This run uses the IHP SG13G2 PDK with a modified .lib file. The gates' delay, capacitance and power values were changed, so the results differ from those of the original IHP SG13G2. The other PDK files (.lef, .gds, wire RC) are unchanged.

===== src/rtl/write_logic_pkg.sv =====
// Shared FIFO configuration: default geometry and thresholds used by both the
// write-side and read-side controllers.
package write_logic_pkg;

   localparam int FIFO_MEM_SIZE  = 8;   // depth in words
   localparam int FIFO_WORD_SIZE = 12;  // data word width
   localparam int FIFO_PTR       = 3;   // address width, MEM_SIZE <= 2**PTR
   localparam int FIFO_AF_TH     = 6;   // almost-full at or above this count
   localparam int FIFO_AE_TH     = 2;   // almost-empty at or below this count

endpackage : write_logic_pkg


===== src/rtl/write_logic_fifo_status.sv =====
// Occupancy counter and status-flag decode shared by both FIFO sides.
// The count moves by push - pop each edge and never goes below zero.
module fifo_status
   import write_logic_pkg::*;
#(
   parameter int MEM_SIZE = FIFO_MEM_SIZE,
   parameter int PTR      = FIFO_PTR,
   parameter int AF_TH    = FIFO_AF_TH,
   parameter int AE_TH    = FIFO_AE_TH
) (
   input  logic         clk,
   input  logic         reset,
   input  logic         push,
   input  logic         pop,
   output logic [PTR:0] count,
   output logic         fifo_full,
   output logic         fifo_empty,
   output logic         almost_full,
   output logic         almost_empty
);

   logic [PTR:0] r_count;
   logic [PTR:0] w_count_nxt;

   // Next occupancy: push and pop together cancel; a pop on an empty FIFO
   // without a matching push has nothing to remove and is ignored.
   always_comb begin
      // NOTE: assigning the default first keeps every path covered, so no latch is inferred.
      w_count_nxt = r_count;
      if (push && !pop) begin
         w_count_nxt = r_count + 1'b1;
      end else if (!push && pop && (r_count != '0)) begin
         w_count_nxt = r_count - 1'b1;
      end
   end

   // Occupancy register; reset discards everything held.
   always_ff @(posedge clk) begin
      // NOTE: state registers use non-blocking assignments so every flop samples pre-edge values.
      if (reset) begin
         r_count <= '0;
      end else begin
         r_count <= w_count_nxt;
      end
   end

   assign count        = r_count;
   assign fifo_full    = (r_count == (PTR+1)'(MEM_SIZE));
   assign fifo_empty   = (r_count == '0);
   assign almost_full  = (r_count >= (PTR+1)'(AF_TH));
   assign almost_empty = (r_count <= (PTR+1)'(AE_TH));

endmodule : fifo_status


===== src/rtl/write_logic.sv =====
// Write-side FIFO controller: accepts producer writes, drives the memory
// write address and enable, and records overflow/underflow events.
module write_logic
   import write_logic_pkg::*;
#(
   parameter int MEM_SIZE  = FIFO_MEM_SIZE,
   parameter int WORD_SIZE = FIFO_WORD_SIZE,
   parameter int PTR       = FIFO_PTR,
   parameter int AF_TH     = FIFO_AF_TH,
   parameter int AE_TH     = FIFO_AE_TH
) (
   input  logic           clk,
   input  logic           reset,
   input  logic           fifo_wr,
   input  logic           fifo_rd,
   input  logic           pop,
   output logic [PTR-1:0] wr_ptr,
   output logic           push,
   output logic [PTR:0]   fifo_count,
   output logic           fifo_full,
   output logic           fifo_empty,
   output logic           almost_full,
   output logic           almost_empty,
   output logic           overflow_err,
   output logic           underflow_err
);

   // Reject geometries where the pointer cannot address every word.
   if ((WORD_SIZE < 1) || (MEM_SIZE < 1) || (MEM_SIZE > (2 ** PTR))) begin : g_bad_params
      $error("write_logic: invalid FIFO geometry");
   end

   logic [PTR-1:0] r_wr_ptr;
   logic           r_overflow_err;
   logic           r_underflow_err;
   logic           w_push;
   logic           w_overflow_evt;
   logic           w_underflow_evt;

   // A write is accepted when there is room, or when a simultaneous read frees
   // the slot; nothing is accepted while reset is held.
   assign w_push = !reset && fifo_wr && (!fifo_full || pop);

   // A dropped write and a read from an empty FIFO with no write to serve it.
   assign w_overflow_evt  = fifo_wr && fifo_full && !pop;
   assign w_underflow_evt = fifo_rd && fifo_empty && !fifo_wr;

   // Write pointer advances on each accepted write and wraps at the FIFO depth.
   always_ff @(posedge clk) begin
      if (reset) begin
         r_wr_ptr <= '0;
      end else if (w_push) begin
         if (r_wr_ptr == PTR'(MEM_SIZE - 1)) begin
            r_wr_ptr <= '0;
         end else begin
            r_wr_ptr <= r_wr_ptr + 1'b1;
         end
      end
   end

   // Sticky error flags: set by their event, cleared only by reset.
   always_ff @(posedge clk) begin
      if (reset) begin
         r_overflow_err  <= 1'b0;
         r_underflow_err <= 1'b0;
      end else begin
         if (w_overflow_evt) begin
            r_overflow_err <= 1'b1;
         end
         if (w_underflow_evt) begin
            r_underflow_err <= 1'b1;
         end
      end
   end

   fifo_status #(
      .MEM_SIZE (MEM_SIZE),
      .PTR      (PTR),
      .AF_TH    (AF_TH),
      .AE_TH    (AE_TH)
   ) u_fifo_status (
      .clk          (clk),
      .reset        (reset),
      .push         (w_push),
      .pop          (pop),
      .count        (fifo_count),
      .fifo_full    (fifo_full),
      .fifo_empty   (fifo_empty),
      .almost_full  (almost_full),
      .almost_empty (almost_empty)
   );

   assign wr_ptr        = r_wr_ptr;
   assign push          = w_push;
   assign overflow_err  = r_overflow_err;
   assign underflow_err = r_underflow_err;

endmodule : write_logic


===== config.mk =====
export PLATFORM = ihp-sg13g2
export DESIGN_NAME = write_logic
export DESIGN_NICKNAME = d
export VERILOG_FILES = /design/src/rtl/write_logic_pkg.sv /design/src/rtl/write_logic_fifo_status.sv /design/src/rtl/write_logic.sv
export SDC_FILE = /design/constraint.sdc
export NUM_CORES = 1
export LEC_CHECK = 0
export BUFFER_PORTS_ARGS = -buffer_cell sg13g2_buf_2
export CORE_AREA = 18 18 81 84
export DETAILED_ROUTE_END_ITERATION = 10
export DIE_AREA = 0 0 99 102
export LIB_FILES = /design/modified/sg13g2_stdcell_typ_1p20V_25C.lib
export PLACE_DENSITY = 0.57
export SYNTH_ARGS = -nofsm -noshare
export SYNTH_HDL_FRONTEND = slang
export SYNTH_HIERARCHICAL = 1
export SYNTH_SLANG_ARGS = --single-unit
export TNS_END_PERCENT = 10

===== constraint.sdc =====
create_clock -name clk -period 0.85 [get_ports clk]
set_input_delay 0.17 -clock clk [delete_from_list [all_inputs] [get_ports clk]]
set_output_delay 0.17 -clock clk [all_outputs]
set_load 0.005 [all_outputs]

===== ihp-sg13g2_excerpts/config.mk =====
# From ihp-sg13g2/config.mk (excerpt)
# The design's config.mk overrides what is set with ?=.
export DONT_USE_CELLS += \
sg13g2_lgcp_1 \
sg13g2_sighold \
sg13g2_slgcp_1 \
sg13g2_dfrbp_2
export IO_PLACER_V ?= Metal2
export IO_PLACER_H ?= Metal3
export MIN_ROUTING_LAYER    ?= Metal2
export MAX_ROUTING_LAYER    ?= Metal5

===== ihp-sg13g2_excerpts/tech.lef =====
# From ihp-sg13g2/lef/sg13g2_tech.lef (excerpt)
LAYER Metal2
  TYPE ROUTING ;
  DIRECTION VERTICAL ;
  PITCH 0.48 ;
  WIDTH 0.20 ;
END Metal2
LAYER Metal3
  TYPE ROUTING ;
  DIRECTION HORIZONTAL ;
  PITCH 0.42 ;
  WIDTH 0.20 ;
END Metal3
LAYER Metal4
  TYPE ROUTING ;
  DIRECTION VERTICAL ;
  PITCH 0.48 ;
  WIDTH 0.20 ;
END Metal4
LAYER Metal5
  TYPE ROUTING ;
  DIRECTION HORIZONTAL ;
  PITCH 0.42 ;
  WIDTH 0.20 ;
END Metal5
# From ihp-sg13g2/lef/sg13g2_stdcell.lef (excerpt)
SITE CoreSite
  CLASS CORE ;
  SIZE 0.48 BY 3.78 ;
END CoreSite

===== ihp-sg13g2_excerpts/setRC.tcl =====
# From ihp-sg13g2/setRC.tcl (excerpt)
# Resistance in kohm and capacitance in pF, per um of wire. Final timing uses extracted values instead.
set_layer_rc -layer Metal2 -resistance 2.53519E-03 -capacitance 1.69121E-04
set_layer_rc -layer Metal3 -resistance 1.54329E-03 -capacitance 1.82832E-04
set_layer_rc -layer Metal4 -resistance 6.31424E-04 -capacitance 1.66454E-04
set_layer_rc -layer Metal5 -resistance 6.84051E-04 -capacitance 8.57431E-05
set_wire_rc -signal -resistance 2.07259E-03 -capacitance 1.73072E-04
set_wire_rc -clock -resistance 2.48603E-03 -capacitance 1.44812E-04

===== ihp-sg13g2_excerpts/modified/cells.lib =====
/* Modified .lib (not the original IHP SG13G2 values) */
/* An excerpt, not the whole library; the values are the modified ones that the flow read. Cells:
   for some kinds of gate, the type with the most instances after synthesis of run 1. Some cells of
   the worst setup path after synthesis of run 1 are included. Some of that path's arcs have their
   delay table, with only the index points near the path's slews and loads. Where several tables fit
   an arc's edges, the slowest sets its delay; tables that set no delay on this path are left out.
   Further tables are examples, with their first few index points only. Everything else is left out.
   */
/* /design/modified/sg13g2_stdcell_typ_1p20V_25C.lib (modified) */
library (sg13g2_stdcell_typ_1p20V_25C) {
  delay_model : table_lookup;
  capacitive_load_unit (1,pf);
  leakage_power_unit : "1pW";
  time_unit : "1ns";
  voltage_unit : "1V";
  nom_voltage : 1.2;
  power_lut_template (POWER_7x7ds1) {
    variable_1 : input_transition_time;
    variable_2 : total_output_net_capacitance;
  }
  lu_table_template (TIMING_DELAY_7x7ds1) {
    variable_1 : input_net_transition;
    variable_2 : total_output_net_capacitance;
  }
  power_lut_template (passive_POWER_7x1ds1) {
    variable_1 : input_transition_time;
  }
  cell (sg13g2_a221oi_1) {
    area : 14.5152;
    cell_leakage_power : 421.476;
    pin (Y) {
      direction : "output";
      function : "!((A1*A2)+(B1*B2)+C1)";
      max_capacitance : 0.3;
      timing () {
        related_pin : "A2";
        timing_sense : negative_unate;
        timing_type : combinational;
        when : "(A1 * B1 * !B2 * !C1)";
        cell_rise (TIMING_DELAY_7x7ds1) {
          index_1 ("0.0186, 0.0966");
          index_2 ("0.001, 0.0234");
          values ( \
            "0.151835, 0.407397", \
            "0.190577, 0.447748" \
          );
        }
      }
      internal_power () {
        related_pin : "C1";
        rise_power (POWER_7x7ds1) {
          index_1 ("0.0186, 0.0966, 0.174");
          index_2 ("0.001, 0.0234");
          values ( \
            "0.0032629, 0.00353647", \
            "0.00313745, 0.00332724", \
            "0.0032553, 0.00333157" \
          );
        }
      }
    }
    pin (A1) {
      direction : "input";
      capacitance : 0.00222491;
    }
    pin (A2) {
      direction : "input";
      capacitance : 0.00225185;
    }
    pin (B1) {
      direction : "input";
      capacitance : 0.0021934;
    }
    pin (B2) {
      direction : "input";
      capacitance : 0.00226544;
    }
    pin (C1) {
      direction : "input";
      capacitance : 0.00214193;
    }
  }
  cell (sg13g2_and2_1) {
    area : 9.072;
    cell_leakage_power : 191.278;
    pin (X) {
      direction : "output";
      function : "(A*B)";
      max_capacitance : 0.3;
      timing () {
        related_pin : "A";
        timing_sense : positive_unate;
        timing_type : combinational;
        cell_fall (TIMING_DELAY_7x7ds1) {
          index_1 ("0.0186, 0.0966, 0.174");
          index_2 ("0.001, 0.0234");
          values ( \
            "0.0394663, 0.0786086", \
            "0.0629563, 0.103074", \
            "0.0775971, 0.118837" \
          );
        }
      }
    }
    pin (A) {
      direction : "input";
      capacitance : 0.00221203;
    }
    pin (B) {
      direction : "input";
      capacitance : 0.00220642;
    }
  }
  cell (sg13g2_buf_16) {
    area : 45.36;
    cell_leakage_power : 2479.85;
    pin (X) {
      direction : "output";
      function : "A";
      max_capacitance : 4.8;
      timing () {
        related_pin : "A";
        timing_sense : positive_unate;
        timing_type : combinational;
        cell_rise (TIMING_DELAY_7x7ds1) {
          index_1 ("0.0186, 0.0966");
          index_2 ("0.001, 0.3744, 0.624");
          values ( \
            "0.0548502, 0.127343, 0.170523", \
            "0.0917378, 0.1654, 0.208489" \
          );
        }
      }
    }
    pin (A) {
      direction : "input";
      capacitance : 0.0119349;
    }
  }
  cell (sg13g2_dfrbpq_1) {
    area : 48.9888;
    cell_leakage_power : 821.931;
    pin (Q) {
      direction : "output";
      function : "IQ";
      max_capacitance : 0.3;
      timing () {
        related_pin : "CLK";
        timing_sense : non_unate;
        timing_type : rising_edge;
        cell_rise (TIMING_DELAY_7x7ds1) {
          index_1 ("0.0186, 0.0966, 0.174");
          index_2 ("0.001, 0.0234");
          values ( \
            "0.129739, 0.183891", \
            "0.160923, 0.215553", \
            "0.182228, 0.236757" \
          );
        }
      }
    }
    pin (CLK) {
      direction : "input";
      capacitance : 0.00254811;
      internal_power () {
        rise_power (passive_POWER_7x1ds1) {
          index_1 ("0.0186, 0.0966");
          values ( \
            "0.00972118, 0.00938124" \
          );
        }
      }
    }
    pin (D) {
      direction : "input";
      capacitance : 0.00130605;
    }
    pin (RESET_B) {
      direction : "input";
      capacitance : 0.00467973;
    }
    ff (IQ,IQN) {
      clear : "RESET_B'";
      clocked_on : "CLK";
      next_state : "D";
    }
  }
  cell (sg13g2_inv_1) {
    area : 5.4432;
    cell_leakage_power : 183.339;
    pin (Y) {
      direction : "output";
      function : "!(A)";
      max_capacitance : 0.3;
      timing () {
        related_pin : "A";
        timing_sense : negative_unate;
        timing_type : combinational;
        cell_rise (TIMING_DELAY_7x7ds1) {
          index_1 ("0.0186, 0.0966");
          index_2 ("0.001, 0.0234, 0.039");
          values ( \
            "0.0172743, 0.0713134, 0.107635", \
            "0.0334601, 0.106998, 0.144767" \
          );
        }
      }
    }
    pin (A) {
      direction : "input";
      capacitance : 0.00200722;
    }
  }
  cell (sg13g2_mux2_1) {
    area : 18.144;
    cell_leakage_power : 529.629;
    pin (X) {
      direction : "output";
      function : "(!S*A0)+(S*A1)";
      max_capacitance : 0.3;
      timing () {
        related_pin : "A0";
        timing_sense : positive_unate;
        timing_type : combinational;
        cell_rise (TIMING_DELAY_7x7ds1) {
          index_1 ("0.0186, 0.0966");
          index_2 ("0.001, 0.0234");
          values ( \
            "0.0839835, 0.159055", \
            "0.121735, 0.19716" \
          );
        }
      }
    }
    pin (A0) {
      direction : "input";
      capacitance : 0.00219663;
    }
    pin (A1) {
      direction : "input";
      capacitance : 0.00227884;
    }
    pin (S) {
      direction : "input";
      capacitance : 0.00398974;
    }
  }
  cell (sg13g2_nand2b_1) {
    area : 9.072;
    cell_leakage_power : 289.39;
    pin (Y) {
      direction : "output";
      function : "!(!A_N*B)";
      max_capacitance : 0.3;
    }
    pin (A_N) {
      direction : "input";
      capacitance : 0.00192827;
    }
    pin (B) {
      direction : "input";
      capacitance : 0.00260182;
    }
  }
  cell (sg13g2_nand3_1) {
    area : 9.072;
    pin (Y) {
      direction : "output";
      function : "!(A*B*C)";
      max_capacitance : 0.3;
      timing () {
        related_pin : "C";
        timing_sense : negative_unate;
        timing_type : combinational;
        cell_fall (TIMING_DELAY_7x7ds1) {
          index_1 ("0.0186, 0.0966, 0.174");
          index_2 ("0.001, 0.0234");
          values ( \
            "0.0542935, 0.182887", \
            "0.0787483, 0.212575", \
            "0.0948945, 0.237674" \
          );
        }
      }
    }
    pin (A) {
      direction : "input";
      capacitance : 0.0024766;
    }
    pin (B) {
      direction : "input";
      capacitance : 0.00258816;
    }
    pin (C) {
      direction : "input";
      capacitance : 0.00256209;
    }
  }
  cell (sg13g2_nor2_1) {
    area : 7.2576;
    cell_leakage_power : 124.385;
    pin (Y) {
      direction : "output";
      function : "!(A+B)";
      max_capacitance : 0.3;
      internal_power () {
        related_pin : "B";
        rise_power (POWER_7x7ds1) {
          index_1 ("0.0186, 0.0966, 0.174");
          index_2 ("0.001, 0.0234, 0.039");
          values ( \
            "0.00145998, 0.00173305, 0.00173469", \
            "0.00140546, 0.0015675, 0.00159072", \
            "0.00150617, 0.00155305, 0.00156549" \
          );
        }
      }
    }
    pin (A) {
      direction : "input";
      capacitance : 0.00252376;
    }
    pin (B) {
      direction : "input";
      capacitance : 0.00242282;
    }
  }
  cell (sg13g2_nor2b_2) {
    area : 12.7008;
    pin (Y) {
      direction : "output";
      function : "!(A+!B_N)";
      max_capacitance : 0.6;
      timing () {
        related_pin : "B_N";
        timing_sense : positive_unate;
        timing_type : combinational;
        cell_rise (TIMING_DELAY_7x7ds1) {
          index_1 ("0.0966, 0.174");
          index_2 ("0.001, 0.0468");
          values ( \
            "0.0851063, 0.184053", \
            "0.103536, 0.203061" \
          );
        }
      }
    }
    pin (A) {
      direction : "input";
      capacitance : 0.00470747;
    }
    pin (B_N) {
      direction : "input";
      capacitance : 0.00222479;
    }
  }
  cell (sg13g2_o21ai_1) {
    area : 9.072;
    cell_leakage_power : 271.01;
    pin (Y) {
      direction : "output";
      function : "!((A1+A2)*B1)";
      max_capacitance : 0.3;
      timing () {
        related_pin : "A1";
        timing_sense : negative_unate;
        timing_type : combinational;
        cell_rise (TIMING_DELAY_7x7ds1) {
          index_1 ("0.0186, 0.0966");
          index_2 ("0.001, 0.0234");
          values ( \
            "0.0601573, 0.201264", \
            "0.0858135, 0.230429" \
          );
        }
      }
    }
    pin (A1) {
      direction : "input";
      capacitance : 0.00259609;
    }
    pin (A2) {
      direction : "input";
      capacitance : 0.00257226;
    }
    pin (B1) {
      direction : "input";
      capacitance : 0.00247142;
    }
  }
  cell (sg13g2_or3_1) {
    area : 12.7008;
    cell_leakage_power : 229.215;
    pin (X) {
      direction : "output";
      function : "(A+B+C)";
      max_capacitance : 0.3;
      timing () {
        related_pin : "A";
        timing_sense : positive_unate;
        timing_type : combinational;
        cell_rise (TIMING_DELAY_7x7ds1) {
          index_1 ("0.0186, 0.0966");
          index_2 ("0.001, 0.0234, 0.039");
          values ( \
            "0.0574552, 0.117655, 0.156557", \
            "0.0938434, 0.154395, 0.193261" \
          );
        }
      }
    }
    pin (A) {
      direction : "input";
      capacitance : 0.00204944;
    }
    pin (B) {
      direction : "input";
      capacitance : 0.00199683;
    }
    pin (C) {
      direction : "input";
      capacitance : 0.00189843;
    }
  }
  cell (sg13g2_tiehi) {
    area : 7.2576;
    cell_leakage_power : 168.392;
    pin (L_HI) {
      direction : "output";
      function : "1";
    }
  }
}

Results with the modified .lib:
* The excerpt's cells in the synthesized netlist of run 1 *
cells by type
  library cell      count  area (µm²)
  dfrbpq_1          9      440.9
  nor2_1            8      58.1
  nand2b_1          5      45.4
  o21ai_1           5      45.4
  inv_1             5      27.2
  a221oi_1          4      58.1
  and2_1            3      27.2
  nand3_1           3      27.2
  mux2_1            2      36.3
  nor2b_2           2      25.4
  tiehi             2      14.5
  buf_16            1      45.4
  or3_1             1      12.7
  other types (13)  20     226.8
  total             70     1090.5

* Slew, load and delay along the worst setup path after synthesis of run 1 *
Ideal clock, no wire load.

launch
  path type = register -> register
  clock arrival at the launching flip-flop = 0.0000 ns

arcs
  library cell  arc     transitions  input slew (ns)  load capacitance (pF)  arc delay (ns)  arrival at the output (ns)
  dfrbpq_1      CLK->Q  rise->rise   0.0000           0.0171                 0.1612          0.1612
  buf_16        A->X    rise->rise   0.0656           0.0231                 0.0814          0.2427
  nor2_1        B->Y    rise->fall   0.0216           0.0066                 0.0262          0.2688
  and2_1        A->X    fall->fall   0.0269           0.0116                 0.0605          0.3294
  nor2b_1       B_N->Y  fall->fall   0.0323           0.0073                 0.0585          0.3878
  nor2_1        A->Y    fall->rise   0.0269           0.0144                 0.0898          0.4776
  nor2b_2       B_N->Y  rise->rise   0.0998           0.0117                 0.1090          0.5866
  nand3_1       C->Y    rise->fall   0.0492           0.0022                 0.0710          0.6576
  a221oi_1      A2->Y   fall->rise   0.0432           0.0013                 0.1675          0.8250

at the end point
  arrival time = 0.8250 ns
  data required time = 0.7293 ns
  path slack = -0.0957 ns

Results with the modified .lib:
==> qor.txt, run 1 <==
outcome: finished, violations left
failing checks: negative setup slack
Worst EP arrival: 0.94 ns
Rel. slew slack: 92.1%
worst hold slack: 0.180 ns
total power: 0.792 mW
Sw Pwr: 0.150 mW
largest area contributor in the netlist: dfrbpq_1
port bufs: 18
r2r endpoint: u_fifo_status/count[3]
total number of vias: 637
Max-Cap Viols: 0
Area Overhead vs Synth: 36.4%
Final Non-Filler Cells: 121
r2r startpoint: u_fifo_status/count[3]
Slew @ Worst Pin: 0.197 ns
DR pass1 iterations: 4
Tcrit/Tclk final: 108%
CP required: 0.88 ns
Leakage: 442 nW
global-route usage over all layers: 3.70%
RePlAce Congestion: 0.511
Max clock buf depth: 2
WS Path Type: flop to flop
Max Transition Viols Final: 0
Hold Path End: underflow_err
R2R depth: 7
number of remaining DRC errors: 0
largest net degree at the start of global routing: 9
CP Launch Type: flop
hold path depth: 3
Critical Path Sink Type: flop
drt first-iter violations: 44
Top-Level Pins: 19
clock root buffer master: buf_2
final setup vio count: 7
number of core rows: 17
H-tree depth: 1
die area: 0.0101 sq mm
Mean Syn Cell Area: 15.6 sq um
Internal: 0.641 mW
Metal3 Wirelength: 1040 microns
core area: 0.00401 sq mm
Worst Path Max Fanout: 5
worst min path class: input port to flop
FF-to-FF setup slack: -0.06 ns
post-synthesis sequential area ratio: 40.4%
wire length per cell: 19.9 microns
fraction of layout cells with a size suffix above 1: 29.8%
Comb pwr share: 10.1%
drt total wl: 2410 microns
Clock power frac: 24.2%
top sig layer: Metal5
Reg power frac: 65.6%
Synth area leaders: dfrbpq_1 40%, a221oi_1 5.3%, nor2_1 5.3%
CTS tree: done
Clock Skew: 0.00526 ns
pwr dens: 532 mW/mm^2
min-delay src: fifo_rd
final hold viol count: 0
Diodes inserted: 0
vias in the first global route: 667
dpl cells: 108
min cycle time layout: 0.915 ns
initial antenna violation count: 0
Net Sw Frac: 19.0%
Yosys cell types: 26
drt via density: 5.26
die height: 102 microns
number of hold buffers added after CTS: 0
CTS Sinks: 9
FILL cells: 289
Yosys reg bits: 9
IR drop worst, VDD: 1400 uV
fmax: 1.09 GHz
Final WS setup: -0.0646 ns
Post-layout nets: 127
area share of the largest cell type after synthesis: 40.4%
first-pass GRT wire length: 3950 microns
chip width: 99 microns
post-route ant nets: 0
TritonCTS Buffers: 3
Post-Synthesis Cells: 70
RSZ-0062 raised after global routing: true
max-fanout violation count: 0
Synth warnings: 4
Initial Utilization: 27.2%
Metal4 wire len: 177 microns
Final HPWL DP: 1840 microns
total grt overflow: 0
clock slew at reported path FFs: 0.06 ns
DRT Metal2 WL: 1180 microns
Post-Syn Area: 0.00109 sq mm
tap cell count: 0
clock latency at the later pin of the worst-skew pair: 0.16 ns
-- state kept, by name (all words and copies together) (netlist names) --
name / count
overflow_err: 1
u_fifo_status/count: 4
underflow_err: 1
wr_ptr: 3
-- power by group through the flow --
stage	combinational, mW	sequential, mW	clock (mW)
floorplan	0.0470	0.529	0
global placement	0.0753	0.528	0
global route	0.0922	0.519	0.216
CTS	0.0794	0.519	0.198
detailed placement	0.0762	0.528	0
finish	0.0804	0.519	0.192
-- final cells by class --
| type | count | area [sq um] | share of cell area, % |
|---|---|---|---|
| inverters | 5 | 27.2 | 1.83 |
| repair buffers | 43 | 356 | 23.9 |
| flip-flops and latches | 9 | 443 | 29.8 |
| tie cells | 9 | 65.3 | 4.39 |
| clock buffers | 4 | 41.7 | 2.80 |
| multi-input cells | 51 | 555 | 37.3 |
-- metal layers --
| layer | vias up | global-route usage [%] |
|---|---|---|
| Metal5 | - | 0 |
| Metal4 | 2 | 0.235 |
| Metal3 | 33 | 5.50 |
| Metal2 | 259 | 9.50 |
| Metal1 | 343 | - |
-- worst max path at each step --
stage	startpoint	to	cells after the start
after floorplan	u_fifo_status/count[1]	u_fifo_status/count[2]	8
after global placement	reset	u_fifo_status/count[3]	6
after detailed placement	reset	u_fifo_status/count[3]	6
after CTS	u_fifo_status/count[3]	u_fifo_status/count[2]	8
after global routing	u_fifo_status/count[3]	u_fifo_status/count[2]	8
final	u_fifo_status/count[3]	u_fifo_status/count[3]	7
-- cells in the final DEF (no fill, tap or decap) --
cell type and instances:
buf_2 23, buf_1 22, tiehi 9, dfrbpq_1 8
nor2_1 6, nor2b_2 5, nand2b_1 5, inv_1 5
o21ai_1 5, a221oi_1 4, nand3_1 3, a21oi_1 3
nand3b_1 3, and2_1 3, nor2_2 2, mux2_1 2
buf_4 2, nand2b_2 1, nand4_1 1, nor2b_1 1
or2_1 1, nor3_2 1, a21o_1 1, or2_2 1
nor4_1 1, and4_1 1, or3_1 1, dfrbpq_2 1
-- synthesized netlist by cell type, drive strengths merged --
master / instances
tiehi: 2
dfrbpq: 9
or2: 2
inv: 5
nand3b: 3
nand3: 3
and2: 3
nand4: 1
nor2b: 6
nand2b: 6
a221oi: 4
nor3: 1
a21o: 1
mux2: 2
a21oi: 3
or3: 1
nor4: 1
and4: 1
o21ai: 5
nor2: 8
buf: 3
-- through the flow --
stage,setup WS [ns],setup TNS (ns),utilization [%],cell area [sq um]
5_1_grt,-0.146,-1.07,37.1,1490
2_1_floorplan,-0.0151,-0.0384,-,1170
3_3_place_gp,-0.0767,-0.0828,33.8,1360
6_report,-0.0646,-0.293,37.1,1490
3_5_place_dp,-0.107,-0.122,33.8,1360
4_1_cts,-0.0568,-0.283,36.9,1480
-- kinds of logic after synthesis --
group	Yosys count	share of synthesized area [%]
simple gates	36	32.1
mux	2	3.33
compound gates	13	13.1
flops	9	40.4
other cells	2	1.33
buf+inv	8	9.65
-- critical path, stage by stage, from the launching register on --
cell	delay (ns)
dfrbpq_1	0.16
nor2b_2	0.06
and2_1	0.05
nor2b_2	0.06
nor2_2	0.06
nand2b_1	0.11
o21ai_1	0.08
a221oi_1	0.21
-- repair_timing --
action / 4_1_cts / 5_1_grt
pin swaps: 6 / 3
resized for setup: 4 / 2
gates cloned: 0 / 0
setup endpoints to repair: 7 / 11
setup buffers: 9 / 0
Power figures use the tool's default switching activity.
==> run 2, diff against run 1 <==
--- a/config.mk
+++ b/config.mk
@@ -9,6 +9,7 @@
 export CORE_AREA = 18 18 81 84
 export DETAILED_ROUTE_END_ITERATION = 10
 export DIE_AREA = 0 0 99 102
+export GPL_TIMING_DRIVEN = 0
 export LIB_FILES = /design/modified/sg13g2_stdcell_typ_1p20V_25C.lib
 export PLACE_DENSITY = 0.57
 export SYNTH_ARGS = -nofsm -noshare
Results with the modified .lib:
==> run 2 against run 1 <==
  * The run still ends with negative setup slack unresolved
  * Utilization up 0.36 points
  * Critical path depth up 2
  * Via count up 0.47%
  * Non-clock buffer count down 1
  * Fmax down 2.7%
  * Clock power down 4%
  * Final cell count down 0.83%
  * Wire length up 4.6%
  * Critical endpoint is now u_fifo_status/count[2]
  * Highest routed layer is now Metal4
==> qor.txt, run 2 (synthesis gave the netlist of run 1 again) <==
die area: 0.0101 sq mm (unchanged)
RSZ-0062 raised after global routing: true
Reg power frac: 66.2% (+0.6 points)
number of hold buffers added after CTS: 0 (unchanged)
commonest non-fill, non-tap cell in the layout: buf_2
worst min path class: input port to flop
Clock Skew: 0.00725 ns (+0.00200 ns)
largest net degree at the start of global routing: 9 (unchanged)
max FFs per register: 4 (unchanged)
Net Sw Frac: 18.2% (-0.72 points)
Diodes inserted: 0 (unchanged)
DRT Metal2 WL: 1240 microns (+5.1%)
CP max-delay cell: dfrbpq_2
clock slew at reported path FFs: 0.06 ns (about the same)
crit-path cells: nor2b_2 > and2_2 > nor2b_2 > nor2_2 > buf_2 > nor2b_2 > buf_1 > a221oi_1 > or3_1
global-route usage over all layers: 3.70% (unchanged)
FF-to-FF setup slack: -0.09 ns (-0.03 ns)
final setup vio count: 8 (+1)
Clock power frac: 23.4% (-0.8 points)
max-fanout violation count: 0 (unchanged)
Sw Pwr: 0.144 mW (-4.5%)
drt first-iter violations: 51 (+16%)
Comb pwr share: 10.4% (+0.3 points)
core area: 0.00401 sq mm (unchanged)
wire length per cell: 21.0 microns (+5.5%)
CP required: 0.92 ns (+0.04 ns)
Internal: 0.643 mW (+0.23%)
min cycle time layout: 0.940 ns (+0.0252 ns)
final hold viol count: 0 (unchanged)
worst hold slack: 0.159 ns (-0.0208 ns)
fmax: 1.06 GHz (-2.7%)
total grt overflow: 0 (unchanged)
post-route ant nets: 0 (unchanged)
WS Path Type: flop to flop
Max-Cap Viols: 0 (unchanged)
Metal4 wire len: 124 microns (-30%)
initial antenna violation count: 0 (unchanged)
chip width: 99 microns (unchanged)
Top-Level Pins: 19 (unchanged)
Post-layout nets: 126 (-0.79%)
number of remaining DRC errors: 0 (unchanged)
failing checks: negative setup slack
H-tree depth: 1 (unchanged)
commonest cells after routing, fill and taps aside: 26 x buf_2, 18 x buf_1, 9 x tiehi
hold path depth: 2 (-1)
drt via density: 5.33 (+1.3%)
RePlAce Congestion: 0.493 (-3.6%)
R2R depth: 9 (+2)
TritonCTS Buffers: 3 (unchanged)
Max Transition Viols Final: 0 (unchanged)
clock root buffer master: buf_2
Worst Path Max Fanout: 5 (unchanged)
drt total wl: 2520 microns (+4.6%)
total number of vias: 640 (+0.47%)
CTS Sinks: 9 (unchanged)
IR drop worst, VDD: 2440 uV (+74%)
Area Overhead vs Synth: 37.8%
CP Launch Type: flop
outcome: finished, violations left
tap cell count: 0 (unchanged)
fraction of layout cells with a size suffix above 1: 35.8% (+6.1 points)
Final WS setup: -0.0899 ns (-0.0252 ns)
Critical Path Sink Type: flop
Crit. path cell count: 9 (+2)
CTS tree: done
Final HPWL DP: 1680 microns (-8.4%)
top sig layer: Metal4
Tcrit/Tclk final: 111% (+3.0 points)
DR pass1 iterations: 4 (unchanged)
Initial Utilization: 27.2% (unchanged)
Crit path max-delay family: simple AND/OR/NAND/NOR gates
Worst Path Buf+Inv: 2 (+2)
Final Non-Filler Cells: 120 (-0.83%)
Worst EP arrival: 1.01 ns (+0.07 ns)
pwr dens: 524 mW/mm^2 (-1.6%)
number of core rows: 17 (unchanged)
port bufs: 18 (unchanged)
first-pass GRT wire length: 3960 microns (+0.20%)
die height: 102 microns (unchanged)
Slew @ Worst Pin: 0.150 ns (-0.0474 ns)
Leakage: 443 nW (about the same)
vias in the first global route: 630 (-5.5%)
clock latency at the later pin of the worst-skew pair: 0.16 ns (about the same)
CP peak stage delay: 0.17 ns (-0.04 ns)
Metal3 Wirelength: 1150 microns (+11%)
Max clock buf depth: 2 (unchanged)
dpl cells: 97 (-10%)
CP most frequent cell: nor2b_2
Rel. slew slack: 94.0% (+1.9 points)
==> run 2: cell types whose count changed in the layout (fill, tap and decap cells not counted), moves of 3 or more <==
| cell | previous run | this run |
|---|---|---|
| buf_1 | 22 | 18 |
| buf_2 | 23 | 26 |
| dfrbpq_2 | 1 | 4 |
| dfrbpq_1 | 8 | 5 |
==> run 2: worst paths after layout <==
path / start / end
worst max-delay path: u_fifo_status/count[3] / u_fifo_status/count[2]
worst min-delay path: reset / u_fifo_status/count[0]
worst min register to register: underflow_err / underflow_err
worst max register to register: u_fifo_status/count[3] / u_fifo_status/count[2]
==> run 2: what timing repair did <==
item / CTS / global route
setup endpoints to repair: 11 / 11
pin swaps: 8 / 9
resized for setup: 9 / 10
setup buffers: 19 / 5
==> run 2: power groups by stage <==
stage | logic, mW | registers (mW) | clock network (mW)
2_1_floorplan | 0.0470 | 0.529 | 0
6_report | 0.0818 | 0.521 | 0.184
3_5_place_dp | 0.0799 | 0.529 | 0
3_3_place_gp | 0.0762 | 0.529 | 0
4_1_cts | 0.0880 | 0.520 | 0.193
5_1_grt | 0.0921 | 0.521 | 0.216
==> run 2: worst register-to-register path: stages, from the launching register on <==
cell	delay [ns]
dfrbpq_2	0.17
nor2b_2	0.08
and2_2	0.07
nor2b_2	0.07
nor2_2	0.03
buf_2	0.07
nor2b_2	0.05
buf_1	0.08
a221oi_1	0.08
or3_1	0.14
==> run 2: routing by layer <==
layer	global-route usage, %	vias up
Metal5	0	-
Metal4	0.0940	0
Metal3	5.72	21
Metal2	9.36	280
Metal1	-	339
==> run 2: per-stage QoR <==
step / instance area (sq um) / TNS (ns) / setup slack [ns] / util, % / power, mW
6_report: 1500 / -0.329 / -0.0899 / 37.5 / 0.787
5_1_grt: 1500 / -1.02 / -0.144 / 37.5 / 0.829
4_1_cts: 1540 / -0.786 / -0.101 / 38.3 / 0.801
3_5_place_dp: 1350 / -1.06 / -0.281 / 33.6 / 0.609
3_3_place_gp: 1330 / -0.378 / -0.125 / 33.2 / 0.605
2_1_floorplan: 1170 / -0.0384 / -0.0151 / - / 0.576
==> run 2: area by class of cell <==
class                   instances  area, sq um
repair buffers                 42          363
inverters                       5         27.2
fillers                       284         2510
multi-input cells              51          557
tie cells                       9         65.3
clock buffers                   4         41.7
flip-flops and latches          9          448
==> run 3, diff against run 2 <==
--- a/config.mk
+++ b/config.mk
@@ -12,6 +12,7 @@
 export GPL_TIMING_DRIVEN = 0
 export LIB_FILES = /design/modified/sg13g2_stdcell_typ_1p20V_25C.lib
 export PLACE_DENSITY = 0.57
+export RECOVER_POWER = 25
 export SYNTH_ARGS = -nofsm -noshare
 export SYNTH_HDL_FRONTEND = slang
 export SYNTH_HIERARCHICAL = 1
Results with the modified .lib:
==> run 3 against run 2 <==
  * The run still ends with negative setup slack unresolved
  * Largest cell class unchanged
  * Final cell count unchanged
  * Worst setup slack got worse by 0.0031 ns
  * Critical path type unchanged
  * Flip-flop and latch count unchanged
==> qor.txt, run 3 (synthesis gave the netlist of run 1 again) <==
outcome: finished, violations left
failing checks: negative setup slack
Clock Skew: 0.00732 ns (+0.0000690 ns)
GR peak layer: Metal2
total power: 0.786 mW (about the same)
Metal4 Use GR: 0.0940% (unchanged)
min cycle time layout: 0.943 ns (+0.00312 ns)
Metal4 wire len: 131 microns (+5.6%)
Reg power frac: 66.3% (about the same)
worst min path class: input port to flop
fmax: 1.06 GHz (-0.33%)
Clock power frac: 23.4% (about the same)
drt via density: 5.29 (-0.78%)
Area Overhead vs Synth: 37.4%
Metal2 Usage GRT: 9.36% (unchanged)
Critical Path Sink Type: flop
chip width: 99 microns (unchanged)
setup_tns: -0.331 ns (-0.00221 ns)
number of hold buffers added after CTS: 0 (unchanged)
Worst Path Max Fanout: 5 (unchanged)
core area: 0.00401 sq mm (unchanged)
Final WS setup: -0.0930 ns (-0.00312 ns)
initial antenna violation count: 0 (unchanged)
Post-layout nets: 126 (unchanged)
Metal3 Wirelength: 1160 microns (+0.87%)
CTS tree: done
TritonCTS Buffers: 3 (unchanged)
H-tree depth: 1 (unchanged)
Final HPWL DP: 1680 microns (unchanged)
IR drop worst, VDD: 2440 uV (about the same)
commonest non-fill, non-tap cell in the layout: buf_2
Diodes inserted: 0 (unchanged)
number of remaining DRC errors: 0 (unchanged)
clock slew at reported path FFs: 0.06 ns (about the same)
wire length per cell: 21.0 microns (about the same)
worst slack, placed: -0.281 ns (unchanged)
vias in the first global route: 630 (unchanged)
hold path depth: 2 (unchanged)
DR pass1 iterations: 4 (unchanged)
die height: 102 microns (unchanged)
die area: 0.0101 sq mm (unchanged)
R2R depth: 9 (unchanged)
Comb pwr share: 10.4% (about the same)
WS Path Type: flop to flop
Rel. slew slack: 94.0% (about the same)
port bufs: 18 (unchanged)
Max Transition Viols Final: 0 (unchanged)
max FFs per register: 4 (unchanged)
RSZ-0062 raised after global routing: true
CP peak stage delay: 0.17 ns (about the same)
Worst EP arrival: 1.01 ns (about the same)
crit-path cells: nor2b_2 > and2_2 > nor2b_2 > nor2_2 > buf_2 > nor2b_2 > buf_1 > a221oi_1 > or3_1
total number of vias: 635 (-0.78%)
Initial Utilization: 27.2% (unchanged)
Slew @ Worst Pin: 0.150 ns (-0.000140 ns)
drt total wl: 2520 microns (about the same)
number of core rows: 17 (unchanged)
Max-Cap Viols: 0 (unchanged)
total grt overflow: 0 (unchanged)
clock root buffer master: buf_2
tap cell count: 0 (unchanged)
drt first-iter violations: 56 (+9.8%)
Net Sw Frac: 18.2% (about the same)
Tcrit/Tclk final: 111% (+0.37 points)
post-route ant nets: 0 (unchanged)
pwr dens: 525 mW/mm^2 (+0.23%)
DRT Metal2 WL: 1230 microns (-1.4%)
Post-Route Utilization: 37.4% (-0.091 points)
Max clock buf depth: 2 (unchanged)
fraction of layout cells with a size suffix above 1: 34.2% (-1.7 points)
max-fanout violation count: 0 (unchanged)
CTS Sinks: 9 (unchanged)
Metal3 usage: 5.72% (unchanged)
CP required: 0.92 ns (about the same)
CP most frequent cell: nor2b_2
Sw Pwr: 0.143 mW (about the same)
final setup vio count: 8 (unchanged)
first-pass GRT wire length: 3960 microns (unchanged)
largest net degree at the start of global routing: 9 (unchanged)
Leakage: 442 nW (about the same)
commonest cells after routing, fill and taps aside: 24 x buf_2, 20 x buf_1, 9 x tiehi
Internal: 0.643 mW (about the same)
CP Launch Type: flop
CP max-delay cell: dfrbpq_2
Top-Level Pins: 19 (unchanged)
final hold viol count: 0 (unchanged)
global-route usage over all layers: 3.70% (unchanged)
RePlAce Congestion: 0.493 (unchanged)
clock latency at the later pin of the worst-skew pair: 0.16 ns (about the same)
[run 3: changes by cell type in the layout (fill, tap and decap cells not counted)]
cell	change
buf_2	-2
buf_1	+2
[run 3: layout make-up]
| class | count | area, sq um |
|---|---|---|
| timing repair buffer | 42 | 359 |
| sequential | 9 | 448 |
| tie | 9 | 65.3 |
| fill | 285 | 2510 |
| multi-input combinational | 51 | 557 |
| clock buffer | 4 | 41.7 |
| inverter | 5 | 27.2 |
[run 3: power by group through the flow]
stage / logic (mW) / registers (mW) / clock network [mW]
final: 0.0817 / 0.521 / 0.184
after global routing: 0.0920 / 0.521 / 0.216
after detailed placement: 0.0799 / 0.529 / 0
after floorplan: 0.0470 / 0.529 / 0
after CTS: 0.0880 / 0.520 / 0.193
after global placement: 0.0762 / 0.529 / 0
[run 3: metal layers]
layer / up-vias / part of all wire, %
Metal1: 339 / -
Metal4: 0 / 5.2
Metal2: 277 / 49
Metal5: - / 0
Metal3: 19 / 46
[run 3: final timing paths]
| path | from | endpoint | slack, ns |
|---|---|---|---|
| max | u_fifo_status/count[3] | u_fifo_status/count[2] | -0.09 |
| min | reset | u_fifo_status/count[0] | 0.16 |
| max reg2reg | u_fifo_status/count[3] | u_fifo_status/count[2] | -0.09 |
| min reg2reg | underflow_err | underflow_err | 0.25 |
[run 3: timing repair]
action,in CTS,in global routing
setup endpoints to repair,11,11
gates resized for setup,9,10
gates cloned,0,0
hold endpoints to repair,0,0
setup buffers,19,5
pin swaps,8,9
[run 3: worst max-delay path: cells and delay by family, from the launching register on]
family | cells | cell delay [ns]
and+or+nand+nor | 6 | 0.44
buffers and inverters | 2 | 0.15
AOI/OAI and AO/OA | 1 | 0.08
DFF | 1 | 0.17
[run 3: metrics by stage]
stage,hold WS (ns),instances,instance area (sq um)
3_5_place_dp,0.241,97,1350
2_1_floorplan,0.213,77,1170
5_1_grt,0.151,120,1500
6_report,0.157,120,1500
3_3_place_gp,0.232,95,1330
4_1_cts,0.149,119,1540
